### config.mk
export PLATFORM = ihp-sg13g2
export DESIGN_NAME = seg7_scan_display
export DESIGN_NICKNAME = d
export VERILOG_FILES = /design/src/rtl/cymometer_pkg.sv /design/src/rtl/bcd_to_seg7.sv /design/src/rtl/seg7_scan_display.sv
export SDC_FILE = /design/constraint.sdc
export NUM_CORES = 1
export LEC_CHECK = 0
export CAP_MARGIN = 10
export CORE_ASPECT_RATIO = 1.25
export CORE_MARGIN = 30
export CORE_UTILIZATION = 44
export DETAILED_ROUTE_END_ITERATION = 8
export DONT_BUFFER_PORTS = 1
export PLACE_DENSITY = 0.69
export SYNTH_ARGS = -nofsm -noshare
export SYNTH_HDL_FRONTEND = slang
export SYNTH_SLANG_ARGS = --single-unit
### constraint.sdc
create_clock -name sysclk -period 3.4 [get_ports sysclk]
set_input_delay 0.34 -clock sysclk [delete_from_list [all_inputs] [get_ports sysclk]]
set_output_delay 0.34 -clock sysclk [all_outputs]
set_load 0.1 [all_outputs]
### src/rtl/cymometer_pkg.sv
// cymometer_pkg: shared 7-segment constants and display helpers for the frequency meter.
package cymometer_pkg;
    localparam int NDIG  = 8;
    localparam int BCD_W = 4;
    localparam logic [6:0] SEG_0     = 7'h3F;
    localparam logic [6:0] SEG_1     = 7'h06;
    localparam logic [6:0] SEG_2     = 7'h5B;
    localparam logic [6:0] SEG_3     = 7'h4F;
    localparam logic [6:0] SEG_4     = 7'h66;
    localparam logic [6:0] SEG_5     = 7'h6D;
    localparam logic [6:0] SEG_6     = 7'h7D;
    localparam logic [6:0] SEG_7     = 7'h07;
    localparam logic [6:0] SEG_8     = 7'h7F;
    localparam logic [6:0] SEG_9     = 7'h6F;
    localparam logic [6:0] SEG_MINUS = 7'h40;
    localparam logic [6:0] SEG_OFF   = 7'h00;

    function automatic logic [7:0] to_level(input logic [7:0] v, input logic act_low);
        return act_low ? ~v : v;
    endfunction
endpackage

### src/rtl/bcd_to_seg7.sv
// bcd_to_seg7: BCD digit to active-high {g..a} pattern; invalid codes show a minus.
module bcd_to_seg7
    import cymometer_pkg::*;
(
    input  logic [BCD_W-1:0] bcd_i,
    output logic [6:0]       seg_o
);
    always_comb begin
        case (bcd_i)
            4'd0:    seg_o = SEG_0;
            4'd1:    seg_o = SEG_1;
            4'd2:    seg_o = SEG_2;
            4'd3:    seg_o = SEG_3;
            4'd4:    seg_o = SEG_4;
            4'd5:    seg_o = SEG_5;
            4'd6:    seg_o = SEG_6;
            4'd7:    seg_o = SEG_7;
            4'd8:    seg_o = SEG_8;
            4'd9:    seg_o = SEG_9;
            default: seg_o = SEG_MINUS;
        endcase
    end
endmodule

### src/rtl/seg7_scan_display.sv
// seg7_scan_display: double-buffered, time-multiplexed 8-digit 7-segment driver
// with optional leading-zero blanking.
module seg7_scan_display
    import cymometer_pkg::*;
#(
    parameter int CLK_HZ       = 50_000_000,
    parameter int SCAN_HZ      = 1_000,
    parameter bit SEG_ACT_LOW  = 1'b1,
    parameter bit SCAN_ACT_LOW = 1'b1
) (
    input  logic        sysclk,
    input  logic        rst,
    input  logic [31:0] bcd_in,
    input  logic        bcd_valid,
    input  logic        blank_lz,
    output logic [6:0]  seg7,
    output logic [7:0]  scan,
    output logic        frame_done
);
    localparam int DIV = CLK_HZ / SCAN_HZ;
    localparam int CW  = $clog2(DIV);
    localparam logic [6:0] SEG_RST  = SEG_ACT_LOW ? 7'h7F : 7'h00;
    localparam logic [7:0] SCAN_RST = SCAN_ACT_LOW ? 8'hFF : 8'h00;

    logic [CW-1:0]    cnt_q, cnt_d;
    logic [2:0]       idx_q, idx_d;
    logic [31:0]      disp_q, disp_d, pend_q, pend_d;
    logic             pend_flag_q, pend_flag_d;
    logic [6:0]       seg7_q;
    logic [7:0]       scan_q;
    logic             frame_done_q;
    logic             tick, boundary, blank;
    logic [NDIG-1:0]  lz;
    logic [BCD_W-1:0] dig;
    logic [6:0]       seg_dec, seg_lg;
    logic [7:0]       seg_pol, scan_pol;

    assign tick     = cnt_q == CW'(DIV - 1);
    assign boundary = tick && idx_q == 3'(NDIG - 1);

    always_comb begin
        cnt_d       = tick ? '0 : cnt_q + CW'(1);
        idx_d       = tick ? idx_q + 3'd1 : idx_q;
        disp_d      = boundary ? (bcd_valid ? bcd_in : pend_flag_q ? pend_q : disp_q) : disp_q;
        pend_d      = bcd_valid ? bcd_in : pend_q;
        pend_flag_d = !boundary && (bcd_valid || pend_flag_q);
    end

    // lz[i]: digit i and every digit above it are zero in the value about to be shown
    always_comb begin
        lz = '0;
        lz[NDIG-1] = disp_d[(NDIG-1)*BCD_W +: BCD_W] == '0;
        for (int i = NDIG - 2; i >= 0; i--)
            lz[i] = lz[i+1] && disp_d[i*BCD_W +: BCD_W] == '0;
    end

    assign dig   = disp_d[{idx_d, 2'b00} +: BCD_W];
    assign blank = blank_lz && idx_d != 3'd0 && lz[idx_d];

    bcd_to_seg7 u_dec (
        .bcd_i (dig),
        .seg_o (seg_dec)
    );

    assign seg_lg   = blank ? SEG_OFF : seg_dec;
    assign seg_pol  = to_level({1'b0, seg_lg}, SEG_ACT_LOW);
    assign scan_pol = to_level(8'd1 << idx_d, SCAN_ACT_LOW);

    always_ff @(posedge sysclk or posedge rst) begin
        if (rst) begin
            cnt_q        <= '0;
            idx_q        <= '0;
            disp_q       <= '0;
            pend_q       <= '0;
            pend_flag_q  <= 1'b0;
            seg7_q       <= SEG_RST;
            scan_q       <= SCAN_RST;
            frame_done_q <= 1'b0;
        end else begin
            cnt_q        <= cnt_d;
            idx_q        <= idx_d;
            disp_q       <= disp_d;
            pend_q       <= pend_d;
            pend_flag_q  <= pend_flag_d;
            frame_done_q <= boundary;
            if (tick) begin
                seg7_q <= seg_pol[6:0];
                scan_q <= scan_pol;
            end
        end
    end

    assign seg7       = seg7_q;
    assign scan       = scan_q;
    assign frame_done = frame_done_q;
endmodule

==> qor.txt, run 1 <==
Status = finished with violations
Failing checks = fanout limit
Pre-CTS WS = 1.039 ns
Worst hold path type = in2reg
Gr ovfl total = 0
Layout Cells excl Fill = 598
Yosys cell types = 37
Synth area leaders = dfrbpq_1 (48%), mux2_1 (12%), nand2_1 (2.9%)
Clock Pin Slew Worst Setup and Hold Paths = 0.03 ns
Count leader, synth = dfrbpq_1
Prevailing post-synth register cell = dfrbpq_1
Worst Skew = 0.01538 ns
H-tree levels = 4
Cells after Synth = 566
Final setup viols = 0
Relative slew margins = 0.7932
Core Area = 22510 µm²
FF-to-FF End = seg7[5]$_DFFE_PP1P_
Crit path launch = cnt_q[0]$_DFF_PP0_
Internal cell power = 2.354 mW
Max Fanout on Critical Path = 8
Leak Pwr = 788.7 nW
Final hold vios = 0
Comb power frac = 0.023
Layout cell share with drive strength beyond 1 = 0.05351
Routability cong. = 0.5128
WS Path Type = reg2reg
Placed Instances = 569
Most used cell, CP = a221oi_1
# Max-Cap Violations = 0
Number of global-route vias before repair = 4505
Reg2Reg Setup Slack = 0.97 ns
Critical path arrival = 2.62 ns
Sequential area share after synthesis = 0.4820
Via-per-instance ratio = 7.450
Setup Buffers After CTS = 0
Clock power frac = 0.389
Peak supply drop = 0.006868 V
Nets = 624
Ports = 52
Worst path cell trace = and4_1 > nand3_1 > nor3_2 > mux2_2 > a221oi_1 > o21ai_1 > and2_1 > a221oi_1 > a21o_1
Fin Setup TNS = 0 ns
N_diodes = 0
Hold Buf Count CTS = 0
Ys Warns = 1
Syn avg cell area = 17.96 µm²
DRC = 0
Final setup margin = 0.9698 ns
Sw Ratio = 0.1457
DP HPWL = 15.67 mm
CP startpoint kind = flip-flop
Max clock buf depth = 2
Tightest Pin Transition = 0.5185 ns
DRT Wirelength = 20.02 mm
Max-fanout violation count = 1
Synth Register Bits = 100
First-pass GRT wire length = 31.21 mm
CTS tree = built
Slew Limit Fails = 0
RSZ-0062 raised after global routing = no
Worst endpoint required time = 3.58 ns
Area Growth Syn to Fin = 6.855%
Hold wc startpoint = bcd_in[9]
Seq pwr share = 0.588
IO buf count = 0
Initial Utilization = 0.4515
Power density cells = 253.8 nW/µm²
Rows = 44
Die width = 195.9 µm
Final ANT Viol Nets = 0
Initial drt markers = 313
Root buf cell = buf_8
Synthesized net count = 602
Tap Count = 0
Hold slack = 0.1911 ns
Initial antenna violation count = 0
DIE HEIGHT = 229.9 µm
Setup crit end = seg7[5]$_DFFE_PP1P_
P_sw = 0.4017 mW
Leading area contributor after synthesis = dfrbpq_1
Share of the synthesized area in the top cell type = 0.4820
CTS buffer count = 17
Synth top cells by count = dfrbpq_1 (100), mux2_1 (67), nand2_1 (40)
Worst stage delay on the critical path = 0.39 ns
Fmax = 0.4115 GHz
Die area = 45050 µm²
Final period util = 0.7148
Origin of the critical flop-to-flop path = cnt_q[0]$_DFF_PP0_
Clock Latency Late Sink = 0.30 ns
Clock Sinks = 100
Global-route usage over all layers = 0.06052
Minimum clock period = 2.430 ns
DR WL/cell = 33.48 µm
Via count = 4455
Cell depth of the worst flop-to-flop path = 9
Critical Path End Type = flip-flop
Synthesized area = 10160 µm²
Slowest cell on crit path = nor3_2
Initial DRT Pass Iterations = 5
Pin count of the biggest net entering global routing = 45
Post-cts resize count = 0
==> how the worst min path moves through the flow <==
| stage | end | slack, ns | depth (start not counted) |
|---|---|---|---|
| after global routing | pend_q[9]$_DFFE_PP0P_ | 0.16 | 1 |
| after detailed placement | scan[3]$_DFFE_PP1P_ | 0.28 | 2 |
| after floorplan | cnt_q[3]$_DFF_PP0_ | 0.26 | 1 |
| after global placement | cnt_q[3]$_DFF_PP0_ | 0.27 | 1 |
| after CTS | pend_q[9]$_DFFE_PP0P_ | 0.17 | 1 |
| final | pend_q[9]$_DFFE_PP0P_ | 0.19 | 1 |
==> power groups by stage <==
stage / clock network [mW] / registers, mW / logic [mW]
6_report: 1.07 / 1.62 / 0.0647
5_1_grt: 1.13 / 1.62 / 0.0720
4_1_cts: 1.09 / 1.62 / 0.0657
3_5_place_dp: 0 / 1.63 / 0.0647
3_3_place_gp: 0 / 1.63 / 0.0634
2_1_floorplan: 0 / 1.64 / 0.0534
==> sequential cells by signal (all words and copies together) (netlist names) <==
signal and count:
disp_q 32, pend_q 32, cnt_q 16, scan 8, seg7 7, idx_q 3, frame_done 1, pend_flag_q 1
==> layout make-up <==
cell class              instances  area (µm²)
repair buffers                 46       333.9
multi-input cells             394        4656
fillers                      1281       11650
inverters                      29       157.9
flip-flops and latches        100        4899
clock inverters                12       65.32
clock buffers                  17       749.3
==> layer usage <==
layer,vias up,GRT usage,wire (µm)
Metal1,2165,-,-
Metal2,2131,0.1548,10180
Metal3,159,0.09344,8814
Metal4,0,0.001392,1032
Metal5,-,0,0
==> metrics by stage <==
stage	power, mW	utilization	area (µm²)
after floorplan	1.689	-	10160
after global placement	1.695	0.4462	10050
after detailed placement	1.698	0.4462	10050
after CTS	2.775	0.4824	10860
after global routing	2.827	0.4824	10860
final	2.757	0.4824	10860
==> cell families (layout without fill, tap and decap cells) <==
| kind of cell | after synthesis | in the layout | synth area share |
|---|---|---|---|
| AND/OR/NAND/NOR | 210 | 210 | 0.1969 |
| flip-flops | 100 | 100 | 0.4820 |
| AO/OA/AOI/OAI | 93 | 93 | 0.09815 |
| multiplexers | 74 | 74 | 0.1387 |
| buffers and inverters | 72 | 104 | 0.05998 |
| XOR/XNOR | 17 | 17 | 0.02428 |
==> cell usage in the layout, fill, tap and decap left out, drive strengths merged, types with 9 or more instances in the layout <==
master / instances
nand2: 41
dfrbpq: 100
and4: 9
inv: 41
nor3: 17
a22oi: 9
a221oi: 16
nand4: 13
nand3: 25
and2: 14
mux2: 71
buf: 63
nor2: 32
a21o: 14
nor4: 23
o21ai: 31
a21oi: 23
and3: 9
xnor2: 10
==> critical path: cells and delay by family, from the launching register on <==
family | cells | cell delay (ns)
AOI/OAI and AO/OA | 4 | 0.62
DFF | 1 | 0.23
muxes | 1 | 0.26
and+or+nand+nor | 4 | 1.18
Note: power is estimated with default switching activity, not from simulation.
==> run 2, diff against run 1 <==
- clock period: 3.4 -> 2.4 ns (I/O delays scaled with it)
==> qor.txt, run 2 (same netlist as run 1, synthesis figures left out) <==
Status = finished with violations
Failing checks = fanout limit
Peak supply drop = 0.004817 V (-30%)
Initial Utilization = 0.4515 (unchanged)
Clock Sinks = 100 (unchanged)
Pre-CTS WS = 0.2137 ns (-0.8257 ns)
DRC = 0 (unchanged)
CTS tree = built
H-tree levels = 4 (unchanged)
Via-per-instance ratio = 7.305 (-1.9%)
Hold Buf Count CTS = 0 (unchanged)
Max Fanout on Critical Path = 8 (unchanged)
Post-cts resize count = 0 (unchanged)
Slew Limit Fails = 0 (unchanged)
WS Path Type = reg2reg
Final ANT Viol Nets = 0 (unchanged)
Gr ovfl total = 0 (unchanged)
Final setup margin = 0.1924 ns (-0.7775 ns)
Power density cells = 356.2 nW/µm² (+40%)
# Max-Cap Violations = 0 (unchanged)
Nets = 633 (+1.4%)
Metal3 wire length = 8.641 mm (-2.0%)
IO buf count = 0 (unchanged)
Number of global-route vias before repair = 4444 (-1.4%)
Setup Buffers After CTS = 0 (unchanged)
Busiest grt layer = Metal2
Die area = 45050 µm² (unchanged)
Tightest Pin Transition = 0.4628 ns (-0.05570 ns)
Die width = 195.9 µm (unchanged)
Max clock buf depth = 2 (unchanged)
Rows = 44 (unchanged)
Pin count of the biggest net entering global routing = 45 (unchanged)
DP HPWL = 16.09 mm (+2.7%)
Area Growth Syn to Fin = 7.515%
Relative slew margins = 0.8154 (+0.02221)
WL Metal4 = 1.210 mm (+17%)
Critical path arrival = 2.39 ns (-0.23 ns)
Minimum clock period = 2.208 ns (-0.2225 ns)
DR WL/cell = 33.44 µm (-0.13%)
Final hold vios = 0 (unchanged)
CP startpoint kind = flip-flop
Wl on Metal2 = 10.45 mm (+2.7%)
Most frequent cells in the layout = dfrbpq_1 (100), mux2_1 (67), buf_1 (54)
Clock Pin Slew Worst Setup and Hold Paths = 0.03 ns (about the same)
Max-fanout violation count = 1 (unchanged)
Fin Setup TNS = 0 ns (unchanged)
Layout Cells excl Fill = 607 (+1.5%)
Ports = 52 (unchanged)
Critical Path End Type = flip-flop
CTS buffer count = 17 (unchanged)
Core Area = 22510 µm² (unchanged)
Leak Pwr = 781.9 nW (-0.87%)
N_diodes = 0 (unchanged)
DIE HEIGHT = 229.9 µm (unchanged)
Initial DRT Pass Iterations = 5 (unchanged)
Initial antenna violation count = 0 (unchanged)
Routability cong. = 0.5124 (about the same)
Worst endpoint required time = 2.58 ns (-1.00 ns)
Global-route usage over all layers = 0.06037 (-0.0001510)
Final period util = 0.9198 (+0.2051)
Root buf cell = buf_8
Metal4 Track Usage GR = 0.003281 (+0.001889)
Biggest regs = disp_q: 32 flops, pend_q: 32 flops, cnt_q: 16 flops
RSZ-0062 raised after global routing = no
DRT Wirelength = 20.30 mm (+1.4%)
Worst Skew = 0.01002 ns (-0.005362 ns)
Placed Instances = 576 (+1.2%)
Initial drt markers = 340 (+8.6%)
Fmax = 0.4530 GHz (+10%)
Tap Count = 0 (unchanged)
Commonest non-fill, non-tap cell in the layout = dfrbpq_1
First-pass GRT wire length = 30.80 mm (-1.3%)
Via count = 4434 (-0.47%)
Clock Latency Late Sink = 0.30 ns (about the same)
Layout cell share with drive strength beyond 1 = 0.05437 (+0.0008540)
Metal3 GRT Util = 0.08958 (-0.003862)
Worst hold path type = in2reg
Final setup viols = 0 (unchanged)
Metal2 usage = 0.1573 (+0.002486)
Total power = 3.892 mW (+41%)
==> run 2: changes by cell type in the layout (fill, tap and decap cells not counted) <==
cell,delta
buf_2,+1
buf_1,+8
==> run 2: path summary, 6_finish.rpt <==
kind | startpoint | to | slack [ns] | cells past startpoint
min | bcd_in[11] | pend_q[11]$_DFFE_PP0P_ | 0.08 | 1
min reg2reg | cnt_q[3]$_DFF_PP0_ | cnt_q[3]$_DFF_PP0_ | 0.28 | 1
min in group asynchronous | rst | pend_q[22]$_DFFE_PP0P_ | 0.42 | 2
max reg2reg | cnt_q[0]$_DFF_PP0_ | seg7[3]$_DFFE_PP1P_ | 0.19 | 10
max in group asynchronous | rst | seg7[6]$_DFFE_PP1P_ | 1.44 | 4
max | cnt_q[0]$_DFF_PP0_ | seg7[3]$_DFFE_PP1P_ | 0.19 | 10
==> run 2: where the power goes <==
| part | switching [mW] | total (mW) | internal [mW] |
|---|---|---|---|
| clock network | 0.491 | 1.50 | 1.01 |
| registers | 0.0139 | 2.30 | 2.28 |
| logic | 0.0520 | 0.0931 | 0.0410 |
==> run 2: metal layers <==
| layer | up-vias | share of wire |
|---|---|---|
| Metal2 | 2043 | 0.51 |
| Metal3 | 212 | 0.43 |
| Metal1 | 2179 | - |
| Metal5 | - | 0 |
| Metal4 | 0 | 0.060 |
==> run 2: cell type report <==
class / instances / area, µm²
timing repair buffer: 55 / 401.0
fill: 1304 / 11580
multi-input combinational: 394 / 4656
clock inverter: 12 / 65.32
sequential: 100 / 4899
inverter: 29 / 157.9
clock buffer: 17 / 749.3
==> run 2: through the flow <==
stage / cell area (µm²) / util / hold WS, ns
2_1_floorplan: 10160 / - / 0.2590
6_report: 10930 / 0.4854 / 0.08363
3_3_place_gp: 10100 / 0.4486 / 0.2754
4_1_cts: 10910 / 0.4848 / 0.06255
3_5_place_dp: 10100 / 0.4486 / 0.2770
5_1_grt: 10930 / 0.4854 / 0.03721
==> run 2: worst max-delay path, cell delays in order, from the launching register on <==
cell and delay (ns):
dfrbpq_1 0.22, and4_1 0.27, nand3_1 0.17, buf_1 0.19
nor2_2 0.18, mux4_1 0.18, nor4_1 0.24, or3_1 0.23
a221oi_1 0.16, o21ai_1 0.11, and3_1 0.12
==> run 3, diff against run 2 <==
- PLACE_DENSITY: 0.69 -> 0.7
- SYNTH_HIERARCHICAL: not set -> 1
==> qor.txt, run 3 <==
Die area = 42470 µm² (-5.7%)
IO buf count = 0 (unchanged)
Reg2Reg Setup Slack = 0.17 ns (-0.02 ns)
Simple-gate share of the synthesized area = 0.1350 (-0.06193)
Share of the synthesized area in the top cell type = 0.5236 (+0.04159)
Top sig layer = Metal5
Leading area contributor after synthesis = dfrbpq_1
Relative slew margins = 0.8166 (+0.001189)
Syn avg cell area = 19.49 µm² (+8.5%)
Initial drt markers = 208 (-39%)
Hold Buf Count CTS = 0 (unchanged)
Status = finished with violations
Global-route usage over all layers = 0.05583 (-0.004543)
DRT Wirelength = 17.35 mm (-15%)
Final ANT Viol Nets = 0 (unchanged)
Wl on Metal2 = 8.970 mm (-14%)
FF-to-FF End = seg7[1]$_DFFE_PP1P_
Crit path launch = cnt_q[6]$_DFF_PP0_
Biggest regs = disp_q: 32 flops, pend_q: 32 flops, cnt_q: 16 flops
Synth area leaders = dfrbpq_1 (52%), mux2_1 (12%), a21oi_1 (3.2%)
Pin count of the biggest net entering global routing = 39 (-13%)
Compound-Gate Fraction of Synth Area = 0.09441 (-0.003740)
Synthesized area = 9357 µm² (-7.9%)
Initial Utilization = 0.4425 (-0.008936)
First-pass GRT wire length = 26.51 mm (-14%)
Origin of the critical flop-to-flop path = cnt_q[6]$_DFF_PP0_
Final setup viols = 0 (unchanged)
Max clock buf depth = 2 (unchanged)
Final period util = 0.9293 (+0.009495)
Sequential area share after synthesis = 0.5236 (+0.04159)
Most frequent cells in the layout = dfrbpq_1 (100), mux2_1 (64), buf_1 (54)
Nets = 567 (-10%)
Hold path cells = 1 (unchanged)
Fmax = 0.4483 GHz (-1.0%)
Synth top cells by count = dfrbpq_1 (100), mux2_1 (64), inv_1 (41)
Metal3 wire length = 7.567 mm (-12%)
WS Path Type = reg2reg
Number of global-route vias before repair = 3875 (-13%)
Clock Pin Slew Worst Setup and Hold Paths = 0.03 ns (about the same)
XOR/XNOR share of the synthesized area = 0.02792 (+0.003646)
DP HPWL = 13.67 mm (-15%)
Initial antenna violation count = 0 (unchanged)
Critical Path End Type = flip-flop
Count leader, synth = dfrbpq_1
Final setup margin = 0.1696 ns (-0.02279 ns)
Ys Warns = 4 (+3)
Core Area = 21140 µm² (-6.1%)
Gr ovfl total = 0 (unchanged)
Die width = 190.4 µm (-2.8%)
Area Growth Syn to Fin = 9.909%
Hold slack = 0.09017 ns (+0.006547 ns)
DRC = 0 (unchanged)
Worst endpoint required time = 2.57 ns (about the same)
Hold wc startpoint = bcd_in[6]
CTS tree = built
Cells after Synth = 480 (-15%)
Max Fanout on Critical Path = 7 (-1)
Layout cell share with drive strength beyond 1 = 0.08318 (+0.02881)
Clock Sinks = 100 (unchanged)
Power density cells = 378.0 nW/µm² (+6.1%)
Synthesized net count = 516 (-14%)
Routability cong. = 0.5214 (+1.8%)
Tightest Pin Transition = 0.4598 ns (-0.002982 ns)
Final hold vios = 0 (unchanged)
CP startpoint kind = flip-flop
# Max-Cap Violations = 0 (unchanged)
Via-per-instance ratio = 6.922 (-5.2%)
Max-fanout violation count = 1 (unchanged)
WL Metal4 = 800 µm (-34%)
Filler Cell Count = 1184 (-9.2%)
Failing checks = fanout limit
Worst Hold End = pend_q[6]$_DFFE_PP0P_
Pre-CTS WS = 0.08289 ns (-0.1308 ns)
Critical path arrival = 2.40 ns (about the same)
Initial DRT Pass Iterations = 5 (unchanged)
Worst Skew = 0.009691 ns (-0.0003269 ns)
Leak Pwr = 741.7 nW (-5.1%)
Tap Count = 0 (unchanged)
N_diodes = 0 (unchanged)
Largest family of logic cells by synthesized area = multiplexers
Synth Register Bits = 100 (unchanged)
Yosys cell types = 37 (unchanged)
Via count = 3745 (-16%)
Sequential cell area = 4899 µm² (unchanged)
Multi-input logic area = 3865 µm² (-17%)
Worst hold path type = in2reg
Peak supply drop = 0.005072 V (+5.3%)
Root buf cell = buf_8
Multiplexer area fraction after synthesis = 0.1547 (+0.01604)
Rows = 43 (-2.3%)
Prevailing post-synth register cell = dfrbpq_1
Clock Latency Late Sink = 0.30 ns (about the same)
Minimum clock period = 2.230 ns (+0.02279 ns)
CTS buffer count = 17 (unchanged)
DIE HEIGHT = 223.0 µm (-3.0%)
Commonest non-fill, non-tap cell in the layout = dfrbpq_1
H-tree levels = 4 (unchanged)
DR WL/cell = 32.07 µm (-4.1%)
Slew Limit Fails = 0 (unchanged)
Cell depth of the worst flop-to-flop path = 15 (+5)
Ports = 52 (unchanged)
run 3: power by group:
group,switching [mW],internal (mW)
Combinational,0.0525,0.0375
Sequential,0.0101,2.28
Clock,0.496,1.01
run 3: critical path, stage by stage, from the launching register on:
cell	delay (ns)
dfrbpq_1	0.22
nor2b_2	0.17
and4_1	0.20
nand3_1	0.13
buf_4	0.13
buf_2	0.13
buf_1	0.12
mux2_1	0.15
nand2_1	0.06
a21o_1	0.12
a22oi_1	0.17
buf_1	0.16
a21o_1	0.13
o21ai_1	0.05
a21oi_1	0.09
a21oi_2	0.04
run 3: cells by family (layout without fill, tap and decap cells):
family | after synthesis | count (layout)
XOR/XNOR | 18 | 18
AND/OR/NAND/NOR | 135 | 135
buffers and inverters | 71 | 132
flip-flops | 100 | 100
multiplexers | 72 | 72
AO/OA/AOI/OAI | 84 | 84
run 3: layer usage:
metal   track usage  vias up
Metal2       0.1422     1715
Metal3      0.08556      141
Metal4     0.002671        3
Metal5            0        -
Metal1            -     1886
run 3: final cells by class:
cell class                      count  area share
Sequential cell                   100      0.4764
Multi-Input combinational cell    309      0.3758
Clock buffer                       17     0.07287
Timing Repair Buffer               61     0.04622
Inverter                           42     0.02241
Clock inverter                     12    0.006351
run 3: worst max path at each step:
stage                                     end  slack [ns]  cells after the start
after floorplan            cnt_q[0]$_DFF_PP0_        0.23                      1
final                     seg7[1]$_DFFE_PP1P_        0.17                     15
after global routing      seg7[5]$_DFFE_PP1P_       -0.02                     15
after CTS                 seg7[3]$_DFFE_PP1P_        0.06                     14
after global placement    seg7[3]$_DFFE_PP1P_        0.15                     15
after detailed placement  seg7[3]$_DFFE_PP1P_        0.08                     14
run 3: repair_timing:
action | CTS | global route
resized for setup | 0 | 5
setup buffers | 0 | 7
endpoints found under the setup margin | 0 | 7
run 3: per-stage QoR:
step / std cells / util / setup TNS (ns) / total power, mW / cell area [µm²]
after floorplan: 480 / - / 0 / 2.382 / 9357
after global placement: 505 / 0.4447 / 0 / 2.396 / 9402
after detailed placement: 505 / 0.4447 / 0 / 2.399 / 9402
after CTS: 534 / 0.4832 / 0 / 3.917 / 10220
after global routing: 541 / 0.4864 / -0.02508 / 3.982 / 10280
final: 541 / 0.4864 / 0 / 3.888 / 10280
